--- src/rtl/div_pkg.sv ---
// div_pkg: shared state encoding, default sizes and divide-by-zero quotient for seq_divider32
package div_pkg;
    localparam int WIDTH_DEF = 32;
    localparam int CNT_W_DEF = 6;
    localparam logic [WIDTH_DEF-1:0] DBZ_Q = '1;
    typedef enum logic [1:0] {IDLE, ITER, FIX, DONE} state_t;
endpackage

--- src/rtl/div_step.sv ---
// div_step: one combinational restoring-division step, trial subtract via full-adder chain
module div_step #(
    parameter int W = 32
) (
    input  logic [W:0]   r,
    input  logic [W-1:0] d,
    input  logic         in_bit,
    output logic [W:0]   r_next,
    output logic         q_bit
);
    logic [W:0]   a, b, t;
    logic [W+1:0] c;
    logic         unused_top;
    assign a          = {r[W-1:0], in_bit};
    assign b          = ~{1'b0, d};
    assign c[0]       = 1'b1;
    assign unused_top = r[W] ^ c[W+1];
    for (genvar i = 0; i <= W; i++) begin : g_fa
        assign t[i]   = a[i] ^ b[i] ^ c[i];
        assign c[i+1] = (a[i] & b[i]) | (c[i] & (a[i] ^ b[i]));
    end
    assign q_bit  = ~t[W];
    assign r_next = q_bit ? t : a;
endmodule

--- src/rtl/seq_divider32.sv ---
// seq_divider32: iterative restoring divider, one quotient bit per clock
// SIGNED_DIV_EN builds two's-complement support; otherwise is_signed is ignored
module seq_divider32
    import div_pkg::*;
#(
    parameter int WIDTH = WIDTH_DEF,
    parameter int CNT_W = CNT_W_DEF
) (
    input  logic             clk,
    input  logic             reset,
    input  logic             start,
    input  logic             is_signed,
    input  logic [WIDTH-1:0] dividend,
    input  logic [WIDTH-1:0] divisor,
    output logic             busy,
    output logic             done,
    output logic [WIDTH-1:0] quotient,
    output logic [WIDTH-1:0] remainder,
    output logic             div_by_zero
);
    state_t           state, state_next;
    logic [CNT_W-1:0] cnt;
    logic [WIDTH:0]   r, r_next;
    logic [WIDTH-1:0] qd, d, dvd_abs, dvs_abs, q_fix, r_fix;
    logic             q_bit, neg_q, neg_r, dvd_neg, dvs_neg, accept, dbz, last;

    assign accept = start && (state == IDLE || state == DONE);
    assign dbz    = divisor == '0;
    assign last   = cnt == CNT_W'(WIDTH - 1);

`ifdef SIGNED_DIV_EN
    assign dvd_neg = is_signed & dividend[WIDTH-1];
    assign dvs_neg = is_signed & divisor[WIDTH-1];
    assign dvd_abs = dvd_neg ? -dividend : dividend;
    assign dvs_abs = dvs_neg ? -divisor : divisor;
    assign q_fix   = neg_q ? -qd : qd;
    assign r_fix   = neg_r ? -r[WIDTH-1:0] : r[WIDTH-1:0];
`else
    logic unused_sign;
    assign dvd_neg     = 1'b0;
    assign dvs_neg     = 1'b0;
    assign dvd_abs     = dividend;
    assign dvs_abs     = divisor;
    assign q_fix       = qd;
    assign r_fix       = r[WIDTH-1:0];
    assign unused_sign = is_signed ^ neg_q ^ neg_r;
`endif

    div_step #(.W(WIDTH)) u_step (
        .r      (r),
        .d      (d),
        .in_bit (qd[WIDTH-1]),
        .r_next (r_next),
        .q_bit  (q_bit)
    );

    always_ff @(posedge clk or posedge reset) begin
        if (reset) state <= IDLE;
        else       state <= state_next;
    end

    always_comb begin
        state_next = accept ? (dbz ? DONE : ITER) :
                     state == ITER ? (last ? FIX : ITER) :
                     state == FIX  ? DONE :
                     state == DONE ? IDLE : state;
        busy       = state == ITER || state == FIX;
        done       = state == DONE;
    end

    // qd starts as |dividend| and is shifted out MSB-first while quotient bits shift in
    always_ff @(posedge clk or posedge reset) begin
        if (reset) begin
            cnt         <= '0;
            r           <= '0;
            qd          <= '0;
            d           <= '0;
            neg_q       <= 1'b0;
            neg_r       <= 1'b0;
            quotient    <= '0;
            remainder   <= '0;
            div_by_zero <= 1'b0;
        end else if (accept) begin
            cnt   <= '0;
            r     <= '0;
            qd    <= dvd_abs;
            d     <= dvs_abs;
            neg_q <= dvd_neg ^ dvs_neg;
            neg_r <= dvd_neg;
            if (dbz) begin
                quotient    <= {WIDTH{DBZ_Q[0]}};
                remainder   <= dividend;
                div_by_zero <= 1'b1;
            end
        end else if (state == ITER) begin
            cnt <= cnt + 1'b1;
            r   <= r_next;
            qd  <= {qd[WIDTH-2:0], q_bit};
        end else if (state == FIX) begin
            quotient    <= q_fix;
            remainder   <= r_fix;
            div_by_zero <= 1'b0;
        end
    end
endmodule

--- config.mk ---
export PLATFORM = asap7
export DESIGN_NAME = seq_divider32
export DESIGN_NICKNAME = d
export VERILOG_FILES = /design/src/rtl/div_pkg.sv /design/src/rtl/div_step.sv /design/src/rtl/seq_divider32.sv
export SDC_FILE = /design/constraint.sdc
export NUM_CORES = 1
export LEC_CHECK = 0
export ABC_AREA = 1
export BUFFER_PORTS_ARGS = -buffer_cell BUFx2_ASAP7_75t_R
export CORE_MARGIN = 1.5
export CORE_UTILIZATION = 51
export CORNER = BC
export DETAILED_ROUTE_END_ITERATION = 7
export PLACE_DENSITY = 0.73
export SYNTH_ARGS = -nofsm -noshare
export SYNTH_HDL_FRONTEND = slang
export SYNTH_HIERARCHICAL = 1
export SYNTH_MINIMUM_KEEP_SIZE = 0
export SYNTH_SLANG_ARGS = --single-unit
--- constraint.sdc ---
# times in ps, capacitances in fF
create_clock -name clk -period 1375 [get_ports clk]
set_input_delay 68.75 -clock clk [delete_from_list [all_inputs] [get_ports clk]]
set_output_delay 68.75 -clock clk [all_outputs]
set_load 10 [all_outputs]
# Word-level counts from Yosys, hierarchy flattened
# Cells that the tools add are included.
classes:
  add_sub_neg: 1
  eq_ne: 6
  n_mux: 25
  bitwise_logic: 163
  n_reduce_logical: 9
op_table:
  columns: ["operator", "n"]
  rows:
  - ["$mux 32", 13]
  - ["$xor 1x1->1", 65]
  - ["$and 1x1->1", 63]
  - ["$not 32->33", 1]
  - ["$logic_not 32->1", 1]
  - ["$or 1x1->1", 32]
  - ["$mux 2", 6]
  - ["$mux 6", 2]
  - ["$add 6x1->6 const B", 1]
  - ["$eq 6x5->1 const B", 1]
  - ["$eq 2x2->1 const B", 2]
  - ["$mux 1", 4]
  - ["$reduce_bool 2->1", 2]
  - ["$reduce_bool 4->1", 1]
  - ["$reduce_and 3->1", 1]
  - ["$eq 2x1->1 const B", 1]
  - ["$logic_not 2->1", 1]
  - ["$logic_or 1x1->1", 2]
  - ["$ne 2x1->1 const B", 1]
  - ["$ne 2x2->1 const B", 1]
  - ["$not 1->1", 2]
  - ["$logic_and 1x1->1", 1]
totals:
  regBits: 169
  inputBits: 68
  output_inout_bits: 67
  word_cells: 212

# Depth between registers and ports, before layout
# Gate-level depths: netlist (run 1).
logic_depth:
  word_depth: 69
  mapped_depth: 69
  depth_no_buf: 68

# By module
# The synthesis (run 1) kept the hierarchy.
modules_own_cells:
  columns: ["mod", "instances", "cells_per_inst", "area_per_inst_um2", "seq_area_each_um2"]
  rows:
  - ["seq_divider32", 1, 843, 122.108, 64.444]
  - ["div_step", 1, 203, 19.960, 0.000]

# Worst setup path before layout (run 1)
# No wires, ideal clock.
synth_path:
  path_type: "register to register"
  from: "register qd[31], in the netlist q_fix[31]"
  to: "register r[10]"
  setup_time_ps: 14.9
  t_arrival_ps: 1036.0
  required_ps: 1360.1
  setup_slack_ps: 324.1
  path_stages_with_launch: 69
  n_path_buf: 1
  synth_period_minus_slack_ps: 1050.9
  path_cell_list: "DFFASRHQNx1 -> INVx1 -> NOR2x1 -> FAx1 -> INVx1 -> FAx1 -> INVx1 -> FAx1 -> INVx1 -> FAx1 -> INVx1 -> FAx1 -> INVx1 -> FAx1 -> INVx1 -> FAx1 -> INVx1 -> FAx1 -> [33 not listed] -> FAx1 -> INVx1 -> FAx1 -> INVx1 -> FAx1 -> INVx1 -> FAx1 -> INVx1 -> FAx1 -> INVx1 -> FAx1 -> INVx1 -> FAx1 -> XOR2x2 -> BUFx6f -> NAND2x1 -> NAND2x1 -> AO32x1"
synth_between:
  elab_chain_cells: 68
  elab_cells_between_ends: 70
  classes_between: "3 x mux; 67 x bitwise"
synth_lines:
  columns: ["item", "line", "rtl"]
  rows:
  - ["from (decl)", "seq_divider32.sv:24", "logic [WIDTH-1:0] qd, d, dvd_abs, dvs_abs, q_fix, r_fix;"]
  - ["from (signal assigned)", "seq_divider32.sv:86", "qd <= dvd_abs;"]
  - ["from (signal assigned)", "seq_divider32.sv:98", "qd <= {qd[WIDTH-2:0], q_bit};"]
  - ["$and 1x1->1 or $xor 1x1->1 (tied branches)", "div_step.sv:20", "assign c[i+1] = (a[i] & b[i]) | (c[i] & (a[i] ^ b[i]));"]
  - ["$or 1x1->1 *", "div_step.sv:20", null]
  - ["$and 1x1->1 *", "div_step.sv:20", null]
  - ["$or 1x1->1 *", "div_step.sv:20", null]
  - ["$and 1x1->1 *", "div_step.sv:20", null]
  - ["$or 1x1->1 *", "div_step.sv:20", null]
  - ["$and 1x1->1 *", "div_step.sv:20", null]
  - ["$or 1x1->1 *", "div_step.sv:20", null]
  - ["[53 not listed]", null, null]
  - ["$or 1x1->1", "div_step.sv:20", null]
  - ["$and 1x1->1", "div_step.sv:20", null]
  - ["$or 1x1->1", "div_step.sv:20", null]
  - ["$xor 1x1->1", "div_step.sv:19", "assign t[i] = a[i] ^ b[i] ^ c[i];"]
  - ["$mux 32 *", "div_step.sv:23", "assign r_next = q_bit ? t : a;"]
  - ["via r_next[10]", "seq_divider32.sv:23", "logic [WIDTH:0] r, r_next;"]
  - ["$mux 32 *", "seq_divider32.sv:95", "end else if (state == ITER) begin"]
  - ["$mux 32 *", "seq_divider32.sv:83", "end else if (accept) begin"]
  - ["to (signal assigned)", "seq_divider32.sv:97", "r <= r_next;"]
  - ["to (decl)", "seq_divider32.sv:23", null]
# Mark *: on every way through the listed nets, which the timed path passes. The rest lies on a longest branch. The select of a mux whose other input is x is not followed.
# A chain may end at the register's enable or synchronous reset.

# Worst setup path after layout (run 1)
layout_path:
  from: "register qd[31], in the netlist q_fix[31]"
  to: "register r[23]"
layout_between:
  elab_chain_cells: 68
  elab_cells_between_ends: 70
  classes_between: "3 x mux; 67 x bitwise"
layout_lines:
  columns: ["item", "line"]
  rows:
  - ["$and 1x1->1 or $xor 1x1->1 (tied branches)", "div_step.sv:20"]
  - ["$or 1x1->1 *", "div_step.sv:20"]
  - ["$and 1x1->1 *", "div_step.sv:20"]
  - ["$or 1x1->1 *", "div_step.sv:20"]
  - ["$and 1x1->1 *", "div_step.sv:20"]
  - ["$or 1x1->1 *", "div_step.sv:20"]
  - ["$and 1x1->1 *", "div_step.sv:20"]
  - ["$or 1x1->1 *", "div_step.sv:20"]
  - ["[53 not listed]", null]
  - ["$or 1x1->1", "div_step.sv:20"]
  - ["$and 1x1->1", "div_step.sv:20"]
  - ["$or 1x1->1", "div_step.sv:20"]
  - ["$xor 1x1->1", "div_step.sv:19"]
  - ["$mux 32 *", "div_step.sv:23"]
  - ["via r_next[23]", "seq_divider32.sv:23"]
  - ["$mux 32 *", "seq_divider32.sv:95"]
  - ["$mux 32 *", "seq_divider32.sv:83"]
# Marks and branches as above.

==> impl_metrics.toml, run 1 <==
[clocking]
cts.sinks = 169
cts_resized = 0
clk_pin_slew_ps = 14
tritoncts = "done"
post-cts-setup-buffers = 0
cts-htree-levels = 4
cts_hold_buf = 0
ctsLongestPathBuffers = 2
clockRootBuffer = "BUFx4"
cts-buffers-inserted = 17
clkLatencyLatePin_ps = 65

[power_and_ir_drop]
p_sw_mw = 0.637
power.internal_mw = 0.727
total_leakage_power_nw = 75.3
switching_share_pct = 46.7
pwr-share-comb_pct = 60.6
clkPwrFrac_pct = 11.8
pwr_density_cell_nw_per_um2 = 8400
peakVddDrop_mv = 3.72
power_frac_seq_pct = 27.6

[detailed_routing]
via_per_inst = 6.58
wl_m4_um = 265
routed_wl_mm = 2.73
routedWlPerCell_um = 1.90
first_pass_iters = 4
drt_iter0_markers = 344
drtAntennaViolNets = 0
drcViolationCount = 0
vias = 9488
m2_length_mm = 1.06
m3_length_mm = 1.28

[worst_hold_path]
hold_path_class = "in -> reg"
min_to = "d[1]"
hp-start = "divisor[1]"
worstHoldPathCells = 2

[critical_path]
r2r-end = "r[23]"
critPathKind = "reg -> reg"
cpPeakStageDelay_ps = 87
worstSetupStartpointType = "flip-flop"
cp.required_ps = 1422
slowest_stage = "XOR2x2"
reg2reg_from = "q_fix[31]"
r2r_cells = 67
crit_arrival_ps = 1196
worstPathMaxFanout = 33
rrSetupSlack_ps = 227
end_kind = "flip-flop"

[floorplanning]
start_util_pct = 51.7
rows = 61
die_x_um = 19.7
ios = 135
core_um2 = 274
die_area_um2 = 386
die_h_um = 19.7

[global_routing]
grt_use_total_pct = 8.72
grt_max_degree = 96
grt_pass1_wl_mm = 4.40
first_global_vias = 8741
overflow = 0

[timing]
finClkSkew_ps = 5.66
finalCritPeriodShare_pct = 83.5
drv_slew = 0
final-hold-violation-count = 0
fmax_mhz = 871
relSlewSlack_pct = 15.8
min_period_ps = 1148
setup_viol = 0
tightest_slew_ps = 269
finalSetupTns_ps = 0
rsz0062_at_grt = "false"

[yosys]
syn-instance-count = 1043
synth.cell_area_um2 = 142
yosysWarnings = 33
avgSynthCellArea_um2 = 0.136

[placed_design]
port_buffers = 133
hpwl_mm = 1.96
gp_congestion = 0.538

[finish]
drive_gt1_share_pct = 17.3
diodes = 0
layout.nets = 1406
syn_to_final_growth_pct = 14.8
utilization_pct = 59.3

[flow_run]
maxCapViolations = 0

[status]
outcome = "completed"
worst max path at each step:
stage | slack [ps] | endpoint | cells after the start | start
final | 227 | r[23] | 67 | q_fix[31]
after floorplan | 324 | r[10] | 68 | q_fix[31]
after CTS | 222 | r[30] | 67 | q_fix[31]
after global routing | 163 | r[21] | 67 | q_fix[31]
after detailed placement | 229 | r[20] | 67 | q_fix[31]
after global placement | 233 | r[20] | 67 | q_fix[31]
final cells by class:
| type | count | area (µm²) |
|---|---|---|
| Fill cell | 1541 | 112 |
| Inverter | 237 | 10.4 |
| Tie cell | 169 | 7.39 |
| Tap cell | 122 | 3.56 |
| Timing Repair Buffer | 140 | 10.4 |
| Multi-Input combinational cell | 573 | 61.5 |
| Sequential cell | 169 | 64.1 |
| Clock buffer | 23 | 4.27 |
| Clock inverter | 8 | 0.744 |
per-stage QoR:
stage                     setup WS, ps  hold slack [ps]  instances  cell area [µm²]  total power [mW]
after floorplan                    324             38.1       1211              149              1.13
after global placement             233             39.3       1410              157              1.20
after detailed placement           229             39.6       1410              157              1.21
after CTS                          222             16.5       1441              162              1.37
after global routing               163             13.8       1441              162              1.41
final                              227             17.4       1441              162              1.36
flip-flops by register name (all words and copies together) (netlist names):
name and flops:
cnt 6, d 32, div_by_zero 1, q_fix 32, quotient 32, r 32, remainder 32, state 2
per-layer routing:
layer	GRT usage [%]	vias up	share of wire [%]
M7	0	-	0
M6	0	0	0
M5	2.96	0	4.6
M4	2.20	99	9.7
M3	16.5	597	47
M2	21.4	5253	39
M1	-	3539	-
power groups by stage:
stage | clock [mW] | combinational, mW | sequential [mW]
CTS | 0.163 | 0.827 | 0.377
finish | 0.161 | 0.826 | 0.377
detailed placement | 0 | 0.826 | 0.381
floorplan | 0 | 0.766 | 0.366
global placement | 0 | 0.817 | 0.379
global route | 0.168 | 0.864 | 0.382
critical path: cells and delay by family, from the launching register on:
family | cells | cell delay [ps]
xor+xnor | 1 | 87
compound gates | 1 | 18
simple gates | 3 | 42
flops | 1 | 43
fa+ha+maj | 31 | 543
buf+inv | 31 | 382
layout by cell type, fill, tap and decap left out:
master / count
OR4x1: 3
AND3x1: 60
NAND2x1: 136
AO221x1: 32
INVx3: 2
BUFx12: 1
OAI22x1: 1
AO21x1: 66
AOI21x1: 33
BUFx10: 16
TIEHIx1: 169
OAI21x1: 33
INVx4: 3
BUFx2: 135
NOR2x2: 2
BUFx4: 1
NAND3x1: 1
OA21x2: 3
BUFx6f: 2
AND2x4: 1
INVx5: 4
XOR2x2: 3
BUFx3: 5
INVx2: 3
AO32x1: 34
BUFx8: 3
AO22x1: 1
AND2x2: 4
INVx1: 233
NAND2x2: 40
FAx1: 31
DFFASRHQNx1: 169
NOR2x1: 89
Note: power is estimated with default switching activity, not from simulation.
==> run 2: changes to the inputs <==
--- a/config.mk
+++ b/config.mk
@@ -5,7 +5,7 @@
 export SDC_FILE = /design/constraint.sdc
 export NUM_CORES = 1
 export LEC_CHECK = 0
-export ABC_AREA = 1
+export ABC_AREA = 0
 export BUFFER_PORTS_ARGS = -buffer_cell BUFx2_ASAP7_75t_R
 export CORE_MARGIN = 1.5
 export CORE_UTILIZATION = 51
==> constraint.sdc (replaced) <==
# times in ps, capacitances in fF
create_clock -name clk -period 1145 [get_ports clk]
set_input_delay 57.25 -clock clk [delete_from_list [all_inputs] [get_ports clk]]
set_output_delay 57.25 -clock clk [all_outputs]
set_load 10 [all_outputs]
==> run 2 against run 1 <==
Net effect:
- worst hold slack got worse by 9.9 ps
- routed wire length rose by 2.4%
- die area fell by 4.9%
- register-to-register slack got worse by 170 ps
- sequential power rose by 5.3%
- non-clock buffer count rose by 3
- flip-flop and latch count did not move
- critical path depth rose by 2
- cell count fell by 6.1%
- critical path type unchanged
- critical endpoint is now r[21]
- largest cell class unchanged
==> impl_metrics.toml, run 2 <==
[finish]
layout.nets = 1321
diodes = 0
fill_cells = 1431
mostFrequentLayoutCells = "INVx1 (206), AO21x1 (189), DFFASRHQNx1 (169), TIEHIx1 (169), BUFx2 (134)"
utilization_pct = 60.4
final_cell_count_no_fill = 1353
fin_area_um2 = 155
syn_to_final_growth_pct = 16.5
drive_gt1_share_pct = 23.7
layout_commonest_cell = "INVx1"

[detailed_routing]
vias = 9430
drt_iter0_markers = 313
drtAntennaViolNets = 0
m2_length_mm = 1.05
routed_wl_mm = 2.80
first_pass_iters = 4
wl_m4_um = 314
via_per_inst = 6.97
m3_length_mm = 1.33
drcViolationCount = 0
routedWlPerCell_um = 2.07

[critical_path]
r2r-end = "r[21]"
cp.required_ps = 1201
crit_arrival_ps = 1147
crit_path_frequent_cell = "INVx1"
worstPathMaxFanout = 16
worstSetupStartpointType = "flip-flop"
r2r_cells = 69
rrSetupSlack_ps = 54
cp.depth = 69
end_kind = "flip-flop"
slowest_stage = "DFFASRHQNx1"
reg2reg_from = "q_fix[31]"
critical_path.startpoint = "q_fix[31]"
path_delay_family = "adder cells"
crit_end = "r[21]"
critPathKind = "reg -> reg"
crit_buf_inv = 33
cpPeakStageDelay_ps = 44

[clocking]
ctsLongestPathBuffers = 2
clk_pin_slew_ps = 14
clockRootBuffer = "BUFx4"
cts.sinks = 169
clkLatencyLatePin_ps = 64
cts-htree-levels = 4
tritoncts = "done"
cts_hold_buf = 0
cts-buffers-inserted = 17

[yosys]
syn-instance-count = 962
avgSynthCellArea_um2 = 0.139
synth.cell_area_um2 = 133
yosysWarnings = 33

[floorplanning]
core_um2 = 257
ios = 135
die_x_um = 19.2
die_h_um = 19.2
rows = 59
die_area_um2 = 367
start_util_pct = 51.9

[placed_design]
gp_congestion = 0.558
hpwl_mm = 1.92
post_dp_cell_area_um2 = 149
dp_cells = 1316
port_buffers = 133

[global_routing]
overflow = 0
first_global_vias = 8570
grt_pass1_wl_mm = 4.40
grt_max_degree = 126
grt_use_total_pct = 9.21

[timing]
setup_viol = 0
finalSetupTns_ps = 0
min_period_ps = 1091
tightest_slew_ps = 244
relSlewSlack_pct = 23.9
drv_slew = 0
rsz0062_at_grt = "true"
finalCritPeriodShare_pct = 95.3
final-hold-violation-count = 0
finClkSkew_ps = 4.59
fmax_mhz = 917

[status]
outcome = "completed"

[power_and_ir_drop]
total_leakage_power_nw = 80.3
pwr_density_cell_nw_per_um2 = 8970
peakVddDrop_mv = 2.30
power.total_mw = 1.39

[worst_hold_path]
hold_path_class = "in -> async"

[flow_run]
maxCapViolations = 0
run 2: how the worst min path moves through the flow:
| stage | start | cells after the start | endpoint | slack (ps) |
|---|---|---|---|---|
| after floorplan | cnt[5] | 1 | cnt[5] | 37 |
| after global placement | q_fix[28] | 1 | quotient[28] | 38 |
| after detailed placement | q_fix[30] | 1 | quotient[30] | 38 |
| after CTS | divisor[5] | 2 | d[5] | 7 |
| after global routing | divisor[6] | 2 | d[6] | 5 |
| final | reset | 2 | d[5] | 8 |
run 2: layout make-up:
type                            instances  area [µm²]  area share [%]
Sequential cell                       169        64.1            41.3
Multi-Input combinational cell        513        54.6            35.1
Timing Repair Buffer                  143        10.9            7.03
Inverter                              208        9.17            5.91
Tie cell                              169        7.39            4.76
Clock buffer                           22        4.32            2.78
Tap cell                              118        3.44            2.22
Clock inverter                         10        1.37           0.882
Timing Repair inverter                  1      0.0729          0.0469
run 2: through the flow:
| step | setup WS (ps) | hold slack (ps) |
|---|---|---|
| final | 54.1 | 7.59 |
| after global routing | -4.57 | 5.06 |
| after CTS | 34.6 | 7.12 |
| after detailed placement | 42.6 | 38.0 |
| after global placement | 49.1 | 37.9 |
| after floorplan | 114 | 37.0 |
run 2: metal layers:
layer	share of wire (%)	GRT usage [%]	up-vias
M4	11	2.42	100
M1	-	-	3427
M6	0	0	0
M3	48	18.0	668
M5	3.7	2.64	2
M7	0	0	-
M2	37	22.3	5233
run 2: report_power, final:
part / switching, mW / total, mW / leakage (nW) / internal [mW]
registers: 0.0525 / 0.397 / 19.8 / 0.344
clock network: 0.0907 / 0.202 / 4.82 / 0.111
logic: 0.405 / 0.794 / 55.7 / 0.390
run 2: what timing repair did:
item | CTS | global route
gates resized for setup | 0 | 14
setup buffers | 0 | 3
setup endpoints to repair | 0 | 33
==> run 3: changes to the inputs <==
--- a/config.mk
+++ b/config.mk
@@ -5,7 +5,7 @@
 export SDC_FILE = /design/constraint.sdc
 export NUM_CORES = 1
 export LEC_CHECK = 0
-export ABC_AREA = 0
+export ABC_AREA = 1
 export BUFFER_PORTS_ARGS = -buffer_cell BUFx2_ASAP7_75t_R
 export CORE_MARGIN = 1.5
 export CORE_UTILIZATION = 51
==> run 3 against run 2 <==
Net effect:
- via count about the same
- combinational power increased by 28%
- global-route usage shrank 0.67 points
- sequential power increased by 13%
- routed wire length is 3.7% lower
- non-clock buffer count increased by 4
- clock skew grew 0.33 ps
- critical path depth unchanged
- cell area increased by 6.0%
- critical path type unchanged
- worst hold slack lost 1.8 ps
- largest power group unchanged
- die area grew 5.2%
- count of clock-buffer cells in the layout grew 1
==> impl_metrics.toml, run 3 (synthesis results as in run 1) <==
[status]
outcome = "completed"

[detailed_routing]
m2_length_mm = 1.02
routed_wl_mm = 2.69
first_pass_iters = 4
drt_iter0_markers = 341
vias = 9431
drcViolationCount = 0
wl_m4_um = 295
m3_length_mm = 1.25
drtAntennaViolNets = 0
via_per_inst = 6.50
routedWlPerCell_um = 1.86

[timing]
fmax_mhz = 918
setup_viol = 0
finClkSkew_ps = 4.92
relSlewSlack_pct = 11.2
drv_slew = 0
rsz0062_at_grt = "true"
finalCritPeriodShare_pct = 95.2
min_period_ps = 1089
tightest_slew_ps = 284
worst_slack_ps = 55.5
final-hold-violation-count = 0

[flow_run]
maxCapViolations = 0

[floorplanning]
rows = 61
ios = 135
die_x_um = 19.7
core_um2 = 274
die_h_um = 19.7
die_area_um2 = 386
start_util_pct = 51.7

[finish]
diodes = 0
mostFrequentLayoutCells = "INVx1 (233), DFFASRHQNx1 (169), TIEHIx1 (169)"
syn_to_final_growth_pct = 16.3
layout_commonest_cell = "INVx1"
fin_area_um2 = 165
layout.nets = 1414
drive_gt1_share_pct = 17.8

[critical_path]
end_kind = "flip-flop"
crit_arrival_ps = 1137
cp.required_ps = 1193
critPathKind = "reg -> reg"
crit_path_frequent_cell = "INVx1"
worstSetupStartpointType = "flip-flop"
slowest_stage = "DFFASRHQNx1"
cpPeakStageDelay_ps = 45
worstPathMaxFanout = 16

[clocking]
clockRootBuffer = "BUFx4"
cts-htree-levels = 4
clk_pin_slew_ps = 15
clkLatencyLatePin_ps = 65
cts-buffers-inserted = 17
tritoncts = "done"
cts_hold_buf = 0
cts.sinks = 169
ctsLongestPathBuffers = 2

[placed_design]
hpwl_mm = 1.90
port_buffers = 133
post_dp_cell_area_um2 = 158
post-place-ws_ps = 36.2
gp_congestion = 0.538

[global_routing]
first_global_vias = 8634
use_m3_pct = 15.9
grt_pass1_wl_mm = 4.33
grt_max_degree = 118
grt_use_total_pct = 8.54
grt.m2_usage_pct = 21.0
grt_util_m4_pct = 2.42
top_usage_layer = "M2"
overflow = 0

[power_and_ir_drop]
peakVddDrop_mv = 4.27
pwr_density_cell_nw_per_um2 = 10200
total_leakage_power_nw = 77.2

[worst_hold_path]
hold_path_class = "in -> reg"
run 3: cell types whose count changed in the layout (fill, tap and decap cells not counted), sizes merged, moves of 29 or more:
cell,before,now
NAND2,5,176
AND3,89,60
OAI21,4,33
AND2,37,6
AO32,0,34
NOR2,4,91
OA21,37,3
OA22,32,0
AO21,189,66
AOI22,32,0
run 3: critical path, delay by kind of cell, from the launching register on:
family                   cells  cell delay [ps]
buffers and inverters       33              404
adder cells (fa/ha/maj)     31              530
AO/OA/AOI/OAI                1               18
XOR/XNOR                     1               37
flip-flops                   1               45
AND/OR/NAND/NOR              3               29
run 3: layout make-up:
cell class	instances	area, µm²
Fill cell	1506	109
Sequential cell	169	64.1
Multi-Input combinational cell	574	61.7
Timing Repair Buffer	147	11.7
Inverter	237	10.4
Tie cell	169	7.39
Clock buffer	23	4.59
Tap cell	122	3.56
Clock inverter	9	1.08
run 3: worst paths after layout:
kind                            endpoint          from  slack (ps)  depth (start not counted)
max                                r[30]          d[0]          56                         69
min                                d[30]   divisor[30]           6                          2
max reg2reg                        r[30]          d[0]          56                         69
min reg2reg                 quotient[22]  quotient[22]          39                          1
max in group asynchronous           r[8]         reset        1006                          3
min in group asynchronous  remainder[22]         reset          17                          2
run 3: metal layers:
metal	up-vias	share of wire [%]
M7	-	0
M6	0	0
M5	2	4.6
M4	97	11
M3	606	46
M2	5169	38
M1	3557	-
run 3: what timing repair did:
item	in CTS	in global routing
resized for setup	0	13
setup buffers	0	2
endpoints found under the setup margin	0	33
run 3: power breakdown:
part / internal [mW] / switching [mW] / total, mW / leakage, nW
registers: 0.371 / 0.0772 / 0.448 / 18.9
logic: 0.416 / 0.608 / 1.02 / 53.3
clock network: 0.117 / 0.0900 / 0.207 / 5.03
run 3: stage by stage:
| stage | hold WS [ps] | utilization [%] | setup TNS, ps | instances | total power [mW] |
|---|---|---|---|---|---|
| finish | 5.75 | 60.1 | 0 | 1450 | 1.68 |
| global route | 2.91 | 60.1 | -124 | 1450 | 1.74 |
| CTS | 4.47 | 59.8 | 0 | 1446 | 1.66 |
| detailed placement | 39.6 | 57.7 | 0 | 1414 | 1.45 |
| global placement | 39.4 | 57.6 | 0 | 1413 | 1.44 |
| floorplan | 38.1 | - | 0 | 1211 | 1.36 |
